<file path="config.mk">
export PLATFORM = asap7
export DESIGN_NAME = rf_wb_arbiter
export DESIGN_NICKNAME = d
export VERILOG_FILES = /design/src/rtl/rf_wb_arbiter_pkg.sv /design/src/rtl/rf_wb_arbiter_rr_grant_scan.sv /design/src/rtl/rf_wb_arbiter.sv
export SDC_FILE = /design/constraint.sdc
export NUM_CORES = 1
export LEC_CHECK = 0
export ABC_CLOCK_PERIOD_IN_PS = 710
export BUFFER_PORTS_ARGS = -buffer_cell BUFx4_ASAP7_75t_R
export CORE_MARGIN = 1.5
export CORE_UTILIZATION = 51
export CORNER = BC
export DETAILED_ROUTE_END_ITERATION = 12
export PLACE_DENSITY = 0.95
export SKIP_LAST_GASP = 1
export SLEW_MARGIN = 0
export SYNTH_ARGS = -nofsm -noshare
export SYNTH_HDL_FRONTEND = slang
export SYNTH_SLANG_ARGS = --single-unit
</file>
<file path="constraint.sdc">
# times in ps, capacitances in fF
create_clock -name clk -period 710 [get_ports clk]
set_input_delay 35.5 -clock clk [delete_from_list [all_inputs] [get_ports clk]]
set_output_delay 35.5 -clock clk [all_outputs]
set_load 2 [all_outputs]
</file>
<file path="src/rtl/rf_wb_arbiter_pkg.sv">
// ISA/core shared types plus small helpers for the writeback arbiter.
package rv32i;
  localparam int xlen      = 32;
  localparam int reg_cnt   = 32;
  localparam int reg_num_w = $clog2(reg_cnt);
endpackage

package core;
  typedef struct packed {
    logic                       en;
    logic [rv32i::reg_num_w-1:0] rd_num;
    logic [rv32i::xlen-1:0]     rd_value;
  } rf_write_req_t;

  localparam int rd_num_w   = rv32i::reg_num_w;
  localparam int wb_req_cnt = 4;
  typedef logic [$clog2(wb_req_cnt)-1:0] wb_req_idx_t;
endpackage

package rf_wb_arbiter_pkg;
  // Index width that stays >= 1 even for degenerate counts.
  function automatic int idx_width(input int n);
    return (n > 1) ? $clog2(n) : 1;
  endfunction

  function automatic int wrap_add(input int a, input int b, input int n);
    return (a + b) % n;
  endfunction
endpackage

</file>
<file path="src/rtl/rf_wb_arbiter_rr_grant_scan.sv">
// Combinational round-robin scan: squash/x0 consumes, port-limited grants,
// and same-rd filtering against earlier grants in the same pass.
module rr_grant_scan
  import rf_wb_arbiter_pkg::*;
#(
  parameter int req_cnt        = 4,
  parameter int write_port_cnt = 1,
  parameter int idx_w          = 2,
  parameter int rd_w           = 5
) (
  input  logic                                  en,
  input  logic [idx_w-1:0]                      rr_ptr,
  input  logic [req_cnt-1:0]                    vld,
  input  logic [req_cnt-1:0][rd_w-1:0]          rd,
  input  logic [req_cnt-1:0]                    squash,
  output logic [req_cnt-1:0]                    grant,
  output logic [req_cnt-1:0]                    consume,
  output logic [write_port_cnt-1:0]             port_vld,
  output logic [write_port_cnt-1:0][idx_w-1:0]  port_idx,
  output logic [idx_w-1:0]                      last_idx
);

  int                                 n_grant;
  logic [idx_w-1:0]                   idx;
  logic                               conflict;
  logic [write_port_cnt-1:0][rd_w-1:0] granted_rd;

  always_comb begin
    grant      = '0;
    consume    = '0;
    port_vld   = '0;
    port_idx   = '0;
    last_idx   = rr_ptr;
    granted_rd = '0;
    n_grant    = 0;
    idx        = '0;
    conflict   = 1'b0;
    for (int s = 0; s < req_cnt; s++) begin
      idx      = idx_w'(wrap_add(int'(rr_ptr), s, req_cnt));
      conflict = 1'b0;
      for (int k = 0; k < write_port_cnt; k++)
        if (k < n_grant && granted_rd[k] == rd[idx]) conflict = 1'b1;
      if (en && vld[idx]) begin
        // Squash and x0 are consumed without a port, even when ports are full.
        if (squash[idx] || rd[idx] == '0) begin
          consume[idx] = 1'b1;
        end else if (n_grant < write_port_cnt && !conflict) begin
          grant[idx]   = 1'b1;
          consume[idx] = 1'b1;
          for (int k = 0; k < write_port_cnt; k++)
            if (k == n_grant) begin
              port_vld[k]   = 1'b1;
              port_idx[k]   = idx;
              granted_rd[k] = rd[idx];
            end
          n_grant  = n_grant + 1;
          last_idx = idx;
        end
      end
    end
  end

endmodule

</file>
<file path="src/rtl/rf_wb_arbiter.sv">
// Writeback-to-regfile arbiter: round-robin grants onto registered write
// ports, with a pending-write mask decoded from the registered ports.
module rf_wb_arbiter
  import rf_wb_arbiter_pkg::*;
#(
  parameter int req_cnt        = 4,
  parameter int write_port_cnt = 1
) (
  input  logic                                       clk,
  input  logic                                       rst,
  input  logic                                       en,
  input  core::rf_write_req_t [req_cnt-1:0]          wb_req,
  input  logic [req_cnt-1:0]                         squash,
  output logic [req_cnt-1:0]                         wb_ready,
  output core::rf_write_req_t [write_port_cnt-1:0]   write_req,
  output logic [rv32i::reg_cnt-1:0]                  pend_mask
);

  localparam int idx_w = idx_width(req_cnt);
  localparam int rd_w  = core::rd_num_w;

  logic [idx_w-1:0]                     rr_ptr;
  logic [req_cnt-1:0]                   vld;
  logic [req_cnt-1:0][rd_w-1:0]         rd;
  logic [req_cnt-1:0]                   grant;
  logic [req_cnt-1:0]                   consume;
  logic [write_port_cnt-1:0]            port_vld;
  logic [write_port_cnt-1:0][idx_w-1:0] port_idx;
  logic [idx_w-1:0]                     last_idx;
  core::rf_write_req_t [write_port_cnt-1:0] nxt_req;

  always_comb begin
    for (int i = 0; i < req_cnt; i++) begin
      vld[i] = wb_req[i].en;
      rd[i]  = wb_req[i].rd_num;
    end
  end

  rr_grant_scan #(
    .req_cnt       (req_cnt),
    .write_port_cnt(write_port_cnt),
    .idx_w         (idx_w),
    .rd_w          (rd_w)
  ) u_scan (
    .en      (en & rst),
    .rr_ptr  (rr_ptr),
    .vld     (vld),
    .rd      (rd),
    .squash  (squash),
    .grant   (grant),
    .consume (consume),
    .port_vld(port_vld),
    .port_idx(port_idx),
    .last_idx(last_idx)
  );

  assign wb_ready = consume & {req_cnt{rst}};

  always_comb begin
    nxt_req = '0;
    for (int k = 0; k < write_port_cnt; k++)
      if (port_vld[k]) begin
        nxt_req[k].en       = 1'b1;
        nxt_req[k].rd_num   = wb_req[port_idx[k]].rd_num;
        nxt_req[k].rd_value = wb_req[port_idx[k]].rd_value;
      end
  end

  always_ff @(posedge clk or negedge rst) begin
    if (!rst) begin
      rr_ptr    <= '0;
      write_req <= '0;
    end else begin
      write_req <= nxt_req;
      if (|grant) rr_ptr <= idx_w'(wrap_add(int'(last_idx), 1, req_cnt));
    end
  end

  always_comb begin
    pend_mask = '0;
    for (int k = 0; k < write_port_cnt; k++)
      if (write_req[k].en) pend_mask[write_req[k].rd_num] = 1'b1;
    pend_mask[0] = 1'b0;
  end

endmodule

</file>
# Word-level counts from Yosys, hierarchy flattened
# Index checks and enable logic that the tools add are counted.
[totals] regBits=40 latch_bits=0 ram_bits=0 mem_bits_ro=0 input_bits=159 output_inout_bits=74 wordCells=185 mem_count=0
[classes] addsub=6 multipliers=0 div=0 magnitude_cmp=17 n_eq_ne=3 shift=0 muxes=117 bitwise_logic=8 n_reduce_logical=30
[op_table] op="2-to-1 mux 32 bit" n=8
[op_table] op="zero test 32 bit" n=3
[op_table] op="less-than comparator 1 x 32 -> 1 bit (first input constant)" n=3
[op_table] op="less-than comparator 32 x 2 -> 1 bit (second input constant)" n=3
[op_table] op="2-to-1 mux 4 bit" n=21
[op_table] op="binary-select mux 38 bit (select 2 bit)" n=1
[op_table] op="2-to-1 mux 5 bit" n=14
[op_table] op="adder 32 x 2 -> 32 bit (second input constant)" n=2
[op_table] op="2-to-1 mux 2 bit" n=23
[op_table] op="binary-select mux 5 bit (select 2 bit)" n=4
[op_table] op="2-to-1 mux 38 bit" n=1
[op_table] op="2-to-1 mux 37 bit" n=1
[op_table] op="2-to-1 mux 1 bit" n=31
[op_table] op="bitwise OR 4 bit" n=6
[op_table] op="zero test 5 bit" n=4
[op_table] op="binary-select mux 1 bit (select 2 bit)" n=8
[op_table] op="equality test 5 bit" n=3
[op_table] op="logical AND 1 bit" n=15
[op_table] op="less-than comparator 2 x 3 -> 1 bit (second input constant)" n=5
[op_table] op="demux 1 bit (select 2 bit)" n=4
[op_table] op="greater-or-equal comparator 2 x 1 -> 1 bit (second input constant)" n=4
[op_table] op="less-than comparator 5 x 6 -> 1 bit (second input constant)" n=1
[op_table] op="demux 1 bit (select 5 bit)" n=1
[op_table] op="greater-or-equal comparator 5 x 1 -> 1 bit (second input constant)" n=1
[op_table] op="other kinds (7)" n=14

# Depth between registers and ports, before layout
# Gate-level depths: netlist of run 1.
[depth] ltp_word=33 depth_mapped=13 mapped_depth_nobuf=9

# Modules after synthesis
# Synthesis of run 1 repeated with hierarchy kept, for this count alone.
[hier_totals] hier_cells=488 area_unflattened_um2=57.839
[modules_own_cells] module="rf_wb_arbiter" n_inst=1 cells_per_inst=357 area_per_inst_um2=43.653 seq_area_each_um2=15.163
[modules_own_cells] module="rr_grant_scan" n_inst=1 cells_per_inst=131 area_per_inst_um2=14.186 seq_area_each_um2=0.000

# Worst setup path after synthesis of run 1
# No wires, ideal clock.
[synth_path] path_type="register -> register" startpoint="register rr_ptr[0]" endpoint="register write_req[14] in the netlist's numbering" setup_ps=14.7 arrival_ps=297.1 required_time_ps=695.3 setup_slack_ps=398.3 stages_incl_launch_ff=13 n_path_buf=4 period_less_slack_ps=311.7 path_cell_list="DFFASRHQNx1 BUFx6f BUFx3 AND3x1 OR4x1 AO21x1 OR5x1 OA211x2 NAND2x1 BUFx4f BUFx3 AO21x1 AO22x2"
[synth_lines] element="start, declared" line="rf_wb_arbiter.sv:22" source="logic [idx_w-1:0] rr_ptr;"
[synth_lines] element="start signal, assigned" line="rf_wb_arbiter.sv:75" source="if (|grant) rr_ptr <= idx_w'(wrap_add(int'(last_idx), 1, req_cnt));"
[synth_lines] element="end signal, assigned" line="rf_wb_arbiter.sv:74" source="write_req <= nxt_req;"
[synth_lines] element="end, declared" line="rf_wb_arbiter.sv:15" source="output core::rf_write_req_t [write_port_cnt-1:0] write_req,"

==> impl_metrics.ini, run 1 <==
[worst_setup_path]
crit_arrival_ps = 499
endpoint_kind = flop
required_ps = 736
path_max_fanout = 74
max_stage_delay_ps = 110
rr_endpoint = write_req[33]$_DFF_PN0_
reg2regPathDepth = 9
crit_path_top_delay_cell = DFFASRHQNx1
crit_type = reg2reg
path_common_cell = AO21x1
crit_chain = INVx2 > AND3x1 > OR4x1 > AO21x1 > OR5x1 > OA211x2 > NAND2x2 > AO21x1 > AO22x2
cp-start-kind = flop
r2r-start = rr_ptr[1]$_DFFE_PN0P_
r2r_slack_ps = 237

[logic_synthesis]
synthArstFlopShare = 1.00
yosysUniqueCellTypes = 35
ys.flop_type = DFFASRHQNx1
yosysWarnings = 1
synthCells = 469
synth-seq-cells = 40
yosysSeqAreaShare = 0.275
synthesis.area_um2 = 55.1
syn_avg_cell_area_um2 = 0.118

[die]
die_h_um = 13.4
initial_utilization = 0.518
ios = 233
dieArea_um2 = 179
coreArea_um2 = 106
die_x_um = 13.4
row_count = 38

[timing]
finalSetupViolations = 0
rsz0062_at_grt = false
fmax_mhz = 2120
hold_slack_ps = 4.74
tns_ps = 0
min_period_ps = 473
clock_skew_ps = 1.91
hold_viol = 0
worstMarginPinSlew_ps = 231
slew_headroom = 0.277
drv_slew = 0
period_share = 0.666

[detailed_routing]
wl_um = 1760
firstDrtPassIters = 4
ant_nets = 0
viasPerCell = 7.11
drc = 0
drt_iter0_drc = 109
wl_per_cell_um = 2.24
vias = 5573

[place]
hpwl_um = 1420
port_buffers = 231
place.gp.congestion = 0.574

[cts]
postCtsHoldBufs = 0
cts_resized = 0
post-cts-setup-buffers = 0
clk_latency_ps = 37
clk_pin_slew_worst_paths_ps = 27
cts_buffers = 5
cts_buffer_depth = 2
cts.htree.levels = 2
cts-root-buf = BUFx2
cts_sinks = 40
tritoncts = done

[finish]
area_growth_pct = 44.6
final_common_cell = BUFx4
final_util = 0.749
final_cell_mix = 231 x BUFx4, 88 x AND3x1, 81 x AO21x1
diodes = 0
drive_above_1_share = 0.439
final_nets = 867

[power_and_ir_drop]
ir_worst_vdd_v = 0.00500
powerDensity_nw_per_um2 = 9200
leakagePower_nw = 45.3

[global_route]
grt_pass1_vias = 5340
grt_pass1_wl_um = 2690
grt-ovfl-total = 0
grt_usage = 0.115
grt_max_degree = 75

[min_path]
min_path_type = in2async

[job]
cap_viol_max_count = 0

[status]
status = finished, final reports clean
cell usage after synthesis, drive strengths merged (3+ instances only):
library cell / instances / area (um^2)
AND3: 88 / 7.70
AO21: 81 / 7.09
INV: 47 / 2.07
BUF: 41 / 3.89
DFFASRHQN: 40 / 15.2
AO22: 37 / 5.39
NOR2: 32 / 2.80
OR3: 17 / 1.49
NAND2: 13 / 1.14
AND2: 12 / 1.05
AND4: 11 / 1.12
AO32: 6 / 0.700
OR2: 6 / 0.525
OR5: 6 / 0.700
OA211: 4 / 0.467
OAI21: 4 / 0.467
AO211: 3 / 0.700
OA21: 3 / 0.306
metal layers:
layer | up-vias | wire length [um] | track usage
M7 | - | 0 | 0
M6 | 2 | 0 | 0
M5 | 2 | 183 | 0.0637
M4 | 161 | 251 | 0.0552
M3 | 509 | 809 | 0.225
M2 | 2779 | 512 | 0.220
M1 | 2120 | - | -
worst max-delay path: cells and delay by family, from the launching register on:
kind | cells | cell delay, ps
flops | 1 | 110
buf+inv | 1 | 40
simple gates | 4 | 154
compound gates | 4 | 103
kinds of logic after synthesis:
| logic type | share of synthesized area |
|---|---|
| and+or+nand+nor | 0.311 |
| AOI/OAI and AO/OA | 0.299 |
| buffers and inverters | 0.108 |
| DFF | 0.275 |
| xor gates and xnor gates | 0.00582 |
| other | 0.00159 |
metrics by stage:
step,cells,worst slack (ps),area [um^2],power (mW)
final,784,237,79.7,0.733
after floorplan,508,398,56.8,0.600
after global routing,784,237,79.7,0.759
after global placement,777,282,79.0,0.675
after detailed placement,777,268,79.0,0.684
after CTS,784,265,79.7,0.731
registers in the layout, indices dropped and copies added (netlist names):
register / flops
write_req: 38
rr_ptr: 2
worst max-delay path by stage:
stage | depth (start not counted) | from | endpoint
after floorplan | 12 | rr_ptr[0]$_DFFE_PN0P_ | write_req[14]$_DFF_PN0_
after global placement | 9 | rr_ptr[1]$_DFFE_PN0P_ | write_req[22]$_DFF_PN0_
after detailed placement | 9 | rr_ptr[1]$_DFFE_PN0P_ | write_req[18]$_DFF_PN0_
after CTS | 9 | rr_ptr[1]$_DFFE_PN0P_ | write_req[18]$_DFF_PN0_
after global routing | 9 | rr_ptr[1]$_DFFE_PN0P_ | write_req[36]$_DFF_PN0_
final | 9 | rr_ptr[1]$_DFFE_PN0P_ | write_req[33]$_DFF_PN0_
cell type report:
| cell class | instances | area (um^2) |
|---|---|---|
| Clock buffer | 7 | 0.671 |
| Inverter | 47 | 2.07 |
| Multi-Input combinational cell | 339 | 34.0 |
| Timing Repair Buffer | 234 | 23.8 |
| Sequential cell | 40 | 15.2 |
| Fill cell | 563 | 26.7 |
| Tap cell | 76 | 2.22 |
| Tie cell | 41 | 1.79 |
report_power, final:
group          internal (mW)  switching [mW]
logic                  0.269           0.272
clock network         0.0208          0.0273
registers              0.119          0.0250
total                  0.409           0.324
(Power assumes the default switching activity.)
==> inputs of run 2 (changes only) <==
--- a/config.mk
+++ b/config.mk
@@ -5,13 +5,13 @@
 export SDC_FILE = /design/constraint.sdc
 export NUM_CORES = 1
 export LEC_CHECK = 0
-export ABC_CLOCK_PERIOD_IN_PS = 710
+export ABC_CLOCK_PERIOD_IN_PS = 445
 export BUFFER_PORTS_ARGS = -buffer_cell BUFx4_ASAP7_75t_R
 export CORE_MARGIN = 1.5
-export CORE_UTILIZATION = 51
+export CORE_UTILIZATION = 48
 export CORNER = BC
 export DETAILED_ROUTE_END_ITERATION = 12
-export PLACE_DENSITY = 0.95
+export PLACE_DENSITY = 0.91
 export SKIP_LAST_GASP = 1
 export SLEW_MARGIN = 0
 export SYNTH_ARGS = -nofsm -noshare
==> constraint.sdc (replaced) <==
# times in ps, capacitances in fF
create_clock -name clk -period 445 [get_ports clk]
set_input_delay 22.25 -clock clk [delete_from_list [all_inputs] [get_ports clk]]
set_output_delay 22.25 -clock clk [all_outputs]
set_load 2 [all_outputs]
==> impl_metrics.ini, run 2 (same netlist as run 1, synthesis figures left out) <==
[worst_setup_path]
path_max_fanout = 74
max_stage_delay_ps = 69
endpoint_kind = flop
crit_arrival_ps = 453
crit_chain = BUFx3 > OR3x1 > OAI21x1 > OR4x1 > AO21x1 > OR5x1 > OA211x2 > BUFx3 > AND3x1 > AO21x1 > AO22x2
required_ps = 485
cp-start-kind = flop
crit_path_top_delay_cell = DFFASRHQNx1
crit_type = reg2reg

[cts]
cts-root-buf = BUFx4
clk_latency_ps = 42
tritoncts = done
cts_resized = 0
cts_sinks = 40
cts.htree.levels = 2
cts_buffers = 5
cts_buffer_depth = 2
clk_pin_slew_worst_paths_ps = 19
post-cts-setup-buffers = 0

[power_and_ir_drop]
power.switching_uw = 527
switching_share = 0.446
powerDensity_nw_per_um2 = 14700
power.internal_uw = 654
combPwrFrac = 0.735
clkPwrFrac = 0.076
ir_worst_vdd_v = 0.00748
leakagePower_nw = 46.2
seqPwrFrac = 0.189

[finish]
final_cell_count_no_fill = 792
diodes = 0
final_nets = 872
final_cell_mix = 236 x BUFx4, 88 x AND3x1, 81 x AO21x1
drive_above_1_share = 0.445
largest_register_ffs = 38
final_common_cell = BUFx4
regMostFlops = write_req
ff_latch_area_um2 = 15.2
nFillCells = 581
area_growth_pct = 46.1
multi_input_comb_area_um2 = 34.0
top_regs = write_req (38), rr_ptr (2)

[detailed_routing]
wl_per_cell_um = 2.23
wl_m2_um = 519
dr_wl_m4_um = 232
viasPerCell = 7.05
m3_length_um = 825
firstDrtPassIters = 3
drc = 0
wl_um = 1770
vias = 5587
ant_nets = 0
drt_iter0_drc = 125

[status]
status = finished with violations
violations = hold timing

[global_route]
gr-usage-m4 = 0.0464
gr-usage-m2 = 0.204
grt_pass1_vias = 5350
grt_usage = 0.110
busiest_layer = M3
grt_max_degree = 75
grt-ovfl-total = 0
gr-usage-m3 = 0.218
grt_pass1_wl_um = 2720

[timing]
fmax_mhz = 2420
clock_skew_ps = 2.38
finalSetupViolations = 0
period_share = 0.927
drv_slew = 0
min_period_ps = 413
tns_ps = 0
slew_headroom = 0.434
worstMarginPinSlew_ps = 181
rsz0062_at_grt = false
hold_viol = 1
hold_slack_ps = -0.881

[die]
row_count = 39
ios = 233
coreArea_um2 = 113
initial_utilization = 0.490
die_h_um = 13.7
die_x_um = 13.7
dieArea_um2 = 188

[place]
place.gp.congestion = 0.569
dp_cells = 783
port_buffers = 231
hpwl_um = 1460

[job]
cap_viol_max_count = 0

[min_path]
min_path_type = in2async
## run 2: changes by cell type in the layout (fill, tap and decap cells not counted)
cell / before / now
BUFx4: 231 / 236
BUFx3: 3 / 5
INVx3: 0 / 1
BUFx12: 1 / 0
BUFx2: 6 / 1
BUFx6f: 0 / 2
INVx5: 0 / 1
BUFx8: 0 / 1
AO221x1: 1 / 0
AO221x2: 0 / 1
## run 2: worst max-delay path, delay by kind of cell, from the launching register on
family / cells / cell delay (ps)
AND/OR/NAND/NOR: 4 / 122
AO/OA/AOI/OAI: 5 / 98
buffers and inverters: 2 / 74
flip-flops: 1 / 69
## run 2: metal layers
metal / vias up / part of all wire
M1: 2131 / -
M2: 2785 / 0.29
M3: 504 / 0.47
M4: 167 / 0.13
M5: 0 / 0.11
M6: 0 / 0
M7: - / 0
## run 2: power groups by stage
stage | clock network [mW] | registers, mW | logic, mW
2_1_floorplan | 0 | 0.212 | 0.746
3_3_place_gp | 0 | 0.226 | 0.850
3_5_place_dp | 0 | 0.227 | 0.864
4_1_cts | 0.0899 | 0.223 | 0.865
5_1_grt | 0.0936 | 0.226 | 0.903
6_report | 0.0897 | 0.223 | 0.869
## run 2: path summary, 6_finish.rpt
kind | startpoint | endpoint | slack, ps | depth (start not counted)
max | rr_ptr[1]$_DFFE_PN0P_ | write_req[7]$_DFF_PN0_ | 32 | 11
min | rst | write_req[17]$_DFF_PN0_ | -0.9 | 2
max reg2reg | rr_ptr[1]$_DFFE_PN0P_ | write_req[7]$_DFF_PN0_ | 32 | 11
min reg2reg | rr_ptr[0]$_DFFE_PN0P_ | rr_ptr[0]$_DFFE_PN0P_ | 56 | 1
max in group asynchronous | rst | rr_ptr[1]$_DFFE_PN0P_ | 418 | 2
min in group clk | wb_req[51] | write_req[13]$_DFF_PN0_ | 7 | 3
## run 2: cell type report
type,count,area share
tie,41,0.0223
tap,78,0.0283
clock inverter,2,0.00217
sequential,40,0.188
timing repair buffer,239,0.303
inverter,47,0.0257
multi-input combinational,339,0.422
clock buffer,6,0.00851
## run 2: stage by stage
stage                     worst slack, ps  power [mW]  cell area (um^2)  utilization  hold slack (ps)
after floorplan                       133       0.958              56.8            -             5.35
after global placement               67.7        1.08              79.6        0.707             38.1
after detailed placement             62.9        1.09              79.6        0.707             38.8
after CTS                            59.8        1.18              80.5        0.715             3.67
after global routing                 29.4        1.22              80.5        0.715             2.52
final                                32.3        1.18              80.5        0.715           -0.881
## run 2: timing repair
| item | CTS | global route |
|---|---|---|
| hold endpoints to repair | 40 | 0 |
| endpoints found under the setup margin | 0 | 0 |
| hold buffers | 1 | 0 |
==> inputs of run 3 (changes only) <==
--- a/config.mk
+++ b/config.mk
@@ -5,13 +5,14 @@
 export SDC_FILE = /design/constraint.sdc
 export NUM_CORES = 1
 export LEC_CHECK = 0
-export ABC_CLOCK_PERIOD_IN_PS = 445
+export ABC_CLOCK_PERIOD_IN_PS = 340
 export BUFFER_PORTS_ARGS = -buffer_cell BUFx4_ASAP7_75t_R
 export CORE_MARGIN = 1.5
-export CORE_UTILIZATION = 48
+export CORE_UTILIZATION = 44
 export CORNER = BC
+export CTS_BUF_LIST = BUFx8_ASAP7_75t_R
 export DETAILED_ROUTE_END_ITERATION = 12
-export PLACE_DENSITY = 0.91
+export PLACE_DENSITY = 0.88
 export SKIP_LAST_GASP = 1
 export SLEW_MARGIN = 0
 export SYNTH_ARGS = -nofsm -noshare
==> constraint.sdc (replaced) <==
# times in ps, capacitances in fF
create_clock -name clk -period 340 [get_ports clk]
set_input_delay 17 -clock clk [delete_from_list [all_inputs] [get_ports clk]]
set_output_delay 17 -clock clk [all_outputs]
set_load 2 [all_outputs]
==> impl_metrics.ini, run 3 (same netlist as run 1, synthesis figures left out) <==
[detailed_routing]
firstDrtPassIters = 4
vias = 5718
ant_nets = 0
drt_iter0_drc = 94
wl_um = 1800
wl_per_cell_um = 2.23
viasPerCell = 7.09
drc = 0

[cts]
cts_buffers = 5
cts-root-buf = BUFx8
tritoncts = done
postCtsHoldBufs = 0
cts_sinks = 40
clk_latency_ps = 37
cts_buffer_depth = 2
clk_pin_slew_worst_paths_ps = 14
cts.htree.levels = 2

[finish]
largest_register_ffs = 38
drive_above_1_share = 0.462
final_nets = 883
final_common_cell = BUFx4
final_cell_mix = 231 x BUFx4, 87 x AND3x1, 81 x AO21x1
area_growth_pct = 49.6
regMostFlops = write_req
final_cell_count_no_fill = 807
diodes = 0
top_regs = write_req (38), rr_ptr (2)
nFillCells = 659
multi_input_comb_area_um2 = 34.2
ff_latch_area_um2 = 15.2

[worst_setup_path]
cp_top_family = simple AND/OR/NAND/NOR gates
cp-start-kind = flop
endpoint_kind = flop
cp_num_buf_inv = 3
crit_path_top_delay_cell = DFFASRHQNx1
required_ps = 372
crit_type = reg2reg
path_max_fanout = 54
max_stage_delay_ps = 49
crit_chain = BUFx6f > BUFx3 > AND3x1 > OR4x1 > AO21x1 > OR5x1 > OA211x2 > BUFx10 > AND3x1 > AO21x1 > AO22x2
crit_arrival_ps = 370

[die]
row_count = 41
initial_utilization = 0.445
die_x_um = 14.2
dieArea_um2 = 201
die_h_um = 14.2
coreArea_um2 = 124
ios = 233

[place]
pre_cts_ws_ps = 7.00
port_buffers = 231
place.gp.congestion = 0.571
dp_cells = 795
hpwl_um = 1480

[min_path]
min_path_type = in2reg

[timing]
worstMarginPinSlew_ps = 102
fin_ws_ps = 2.08
min_period_ps = 338
hold_viol = 0
clock_skew_ps = 2.26
period_share = 0.994
fmax_mhz = 2960
finalSetupViolations = 0
rsz0062_at_grt = true
slew_headroom = 0.681
drv_slew = 0

[job]
cap_viol_max_count = 0

[power_and_ir_drop]
leakagePower_nw = 48.0
powerDensity_nw_per_um2 = 19700
ir_worst_vdd_v = 0.00932

[global_route]
grt-ovfl-total = 0
grt_pass1_wl_um = 2670
grt_max_degree = 55
grt_pass1_vias = 5506
grt_usage = 0.103

[status]
status = finished, final reports clean
## run 3: worst reg2reg max path: cells and delay by family (launching register included)
kind            cells  stage delay, ps
simple gates        4             124
compound gates      4              94
buf+inv             3              65
flops               1              49
## run 3: metal layers
metal  vias up  wire [um]  track usage
M1        2153          -            -
M2        2895        532        0.205
M3         498        811        0.204
M4         170        245       0.0361
M5           2        211       0.0624
M6           0          0            0
M7           -          0            0
## run 3: where the power goes
part	switching [mW]	total, mW	internal (mW)
Combinational	0.599	1.19	0.588
Sequential	0.0394	0.290	0.250
Clock	0.0662	0.150	0.0836
## run 3: path summary, 6_finish.rpt
check | startpoint | to | slack [ps] | cells past startpoint
max | rr_ptr[1]$_DFFE_PN0P_ | write_req[14]$_DFF_PN0_ | 2 | 11
min reg2reg | rr_ptr[1]$_DFFE_PN0P_ | rr_ptr[1]$_DFFE_PN0P_ | 78 | 3
max in group asynchronous | rst | write_req[37]$_DFF_PN0_ | 307 | 2
min | wb_req[49] | write_req[11]$_DFF_PN0_ | 10 | 3
max reg2reg | rr_ptr[1]$_DFFE_PN0P_ | write_req[14]$_DFF_PN0_ | 2 | 11
min in group asynchronous | rst | write_req[13]$_DFF_PN0_ | 11 | 2
## run 3: final cells by class
type | instances | area share
Sequential cell | 40 | 0.184
Multi-Input combinational cell | 339 | 0.414
Clock inverter | 2 | 0.00212
Inverter | 47 | 0.0251
Tap cell | 82 | 0.0290
Tie cell | 41 | 0.0218
Timing Repair Buffer | 250 | 0.311
Clock buffer | 6 | 0.0127
## run 3: per-stage QoR
stage	setup TNS, ps	total power, mW	cell area, um^2	util	hold slack (ps)
2_1_floorplan	0	1.25	56.8	-	0.0965
5_1_grt	-20.6	1.68	82.4	0.666	9.53
3_5_place_dp	0	1.46	80.6	0.651	50.6
4_1_cts	0	1.61	81.9	0.662	10.3
3_3_place_gp	0	1.44	80.6	0.651	50.1
6_report	0	1.63	82.4	0.666	10.3
## run 3: what timing repair did
item / CTS / global route
setup buffers: 0 / 3
endpoints found under the setup margin: 2 / 28
gates cloned: 1 / 0
resized for setup: 2 / 8
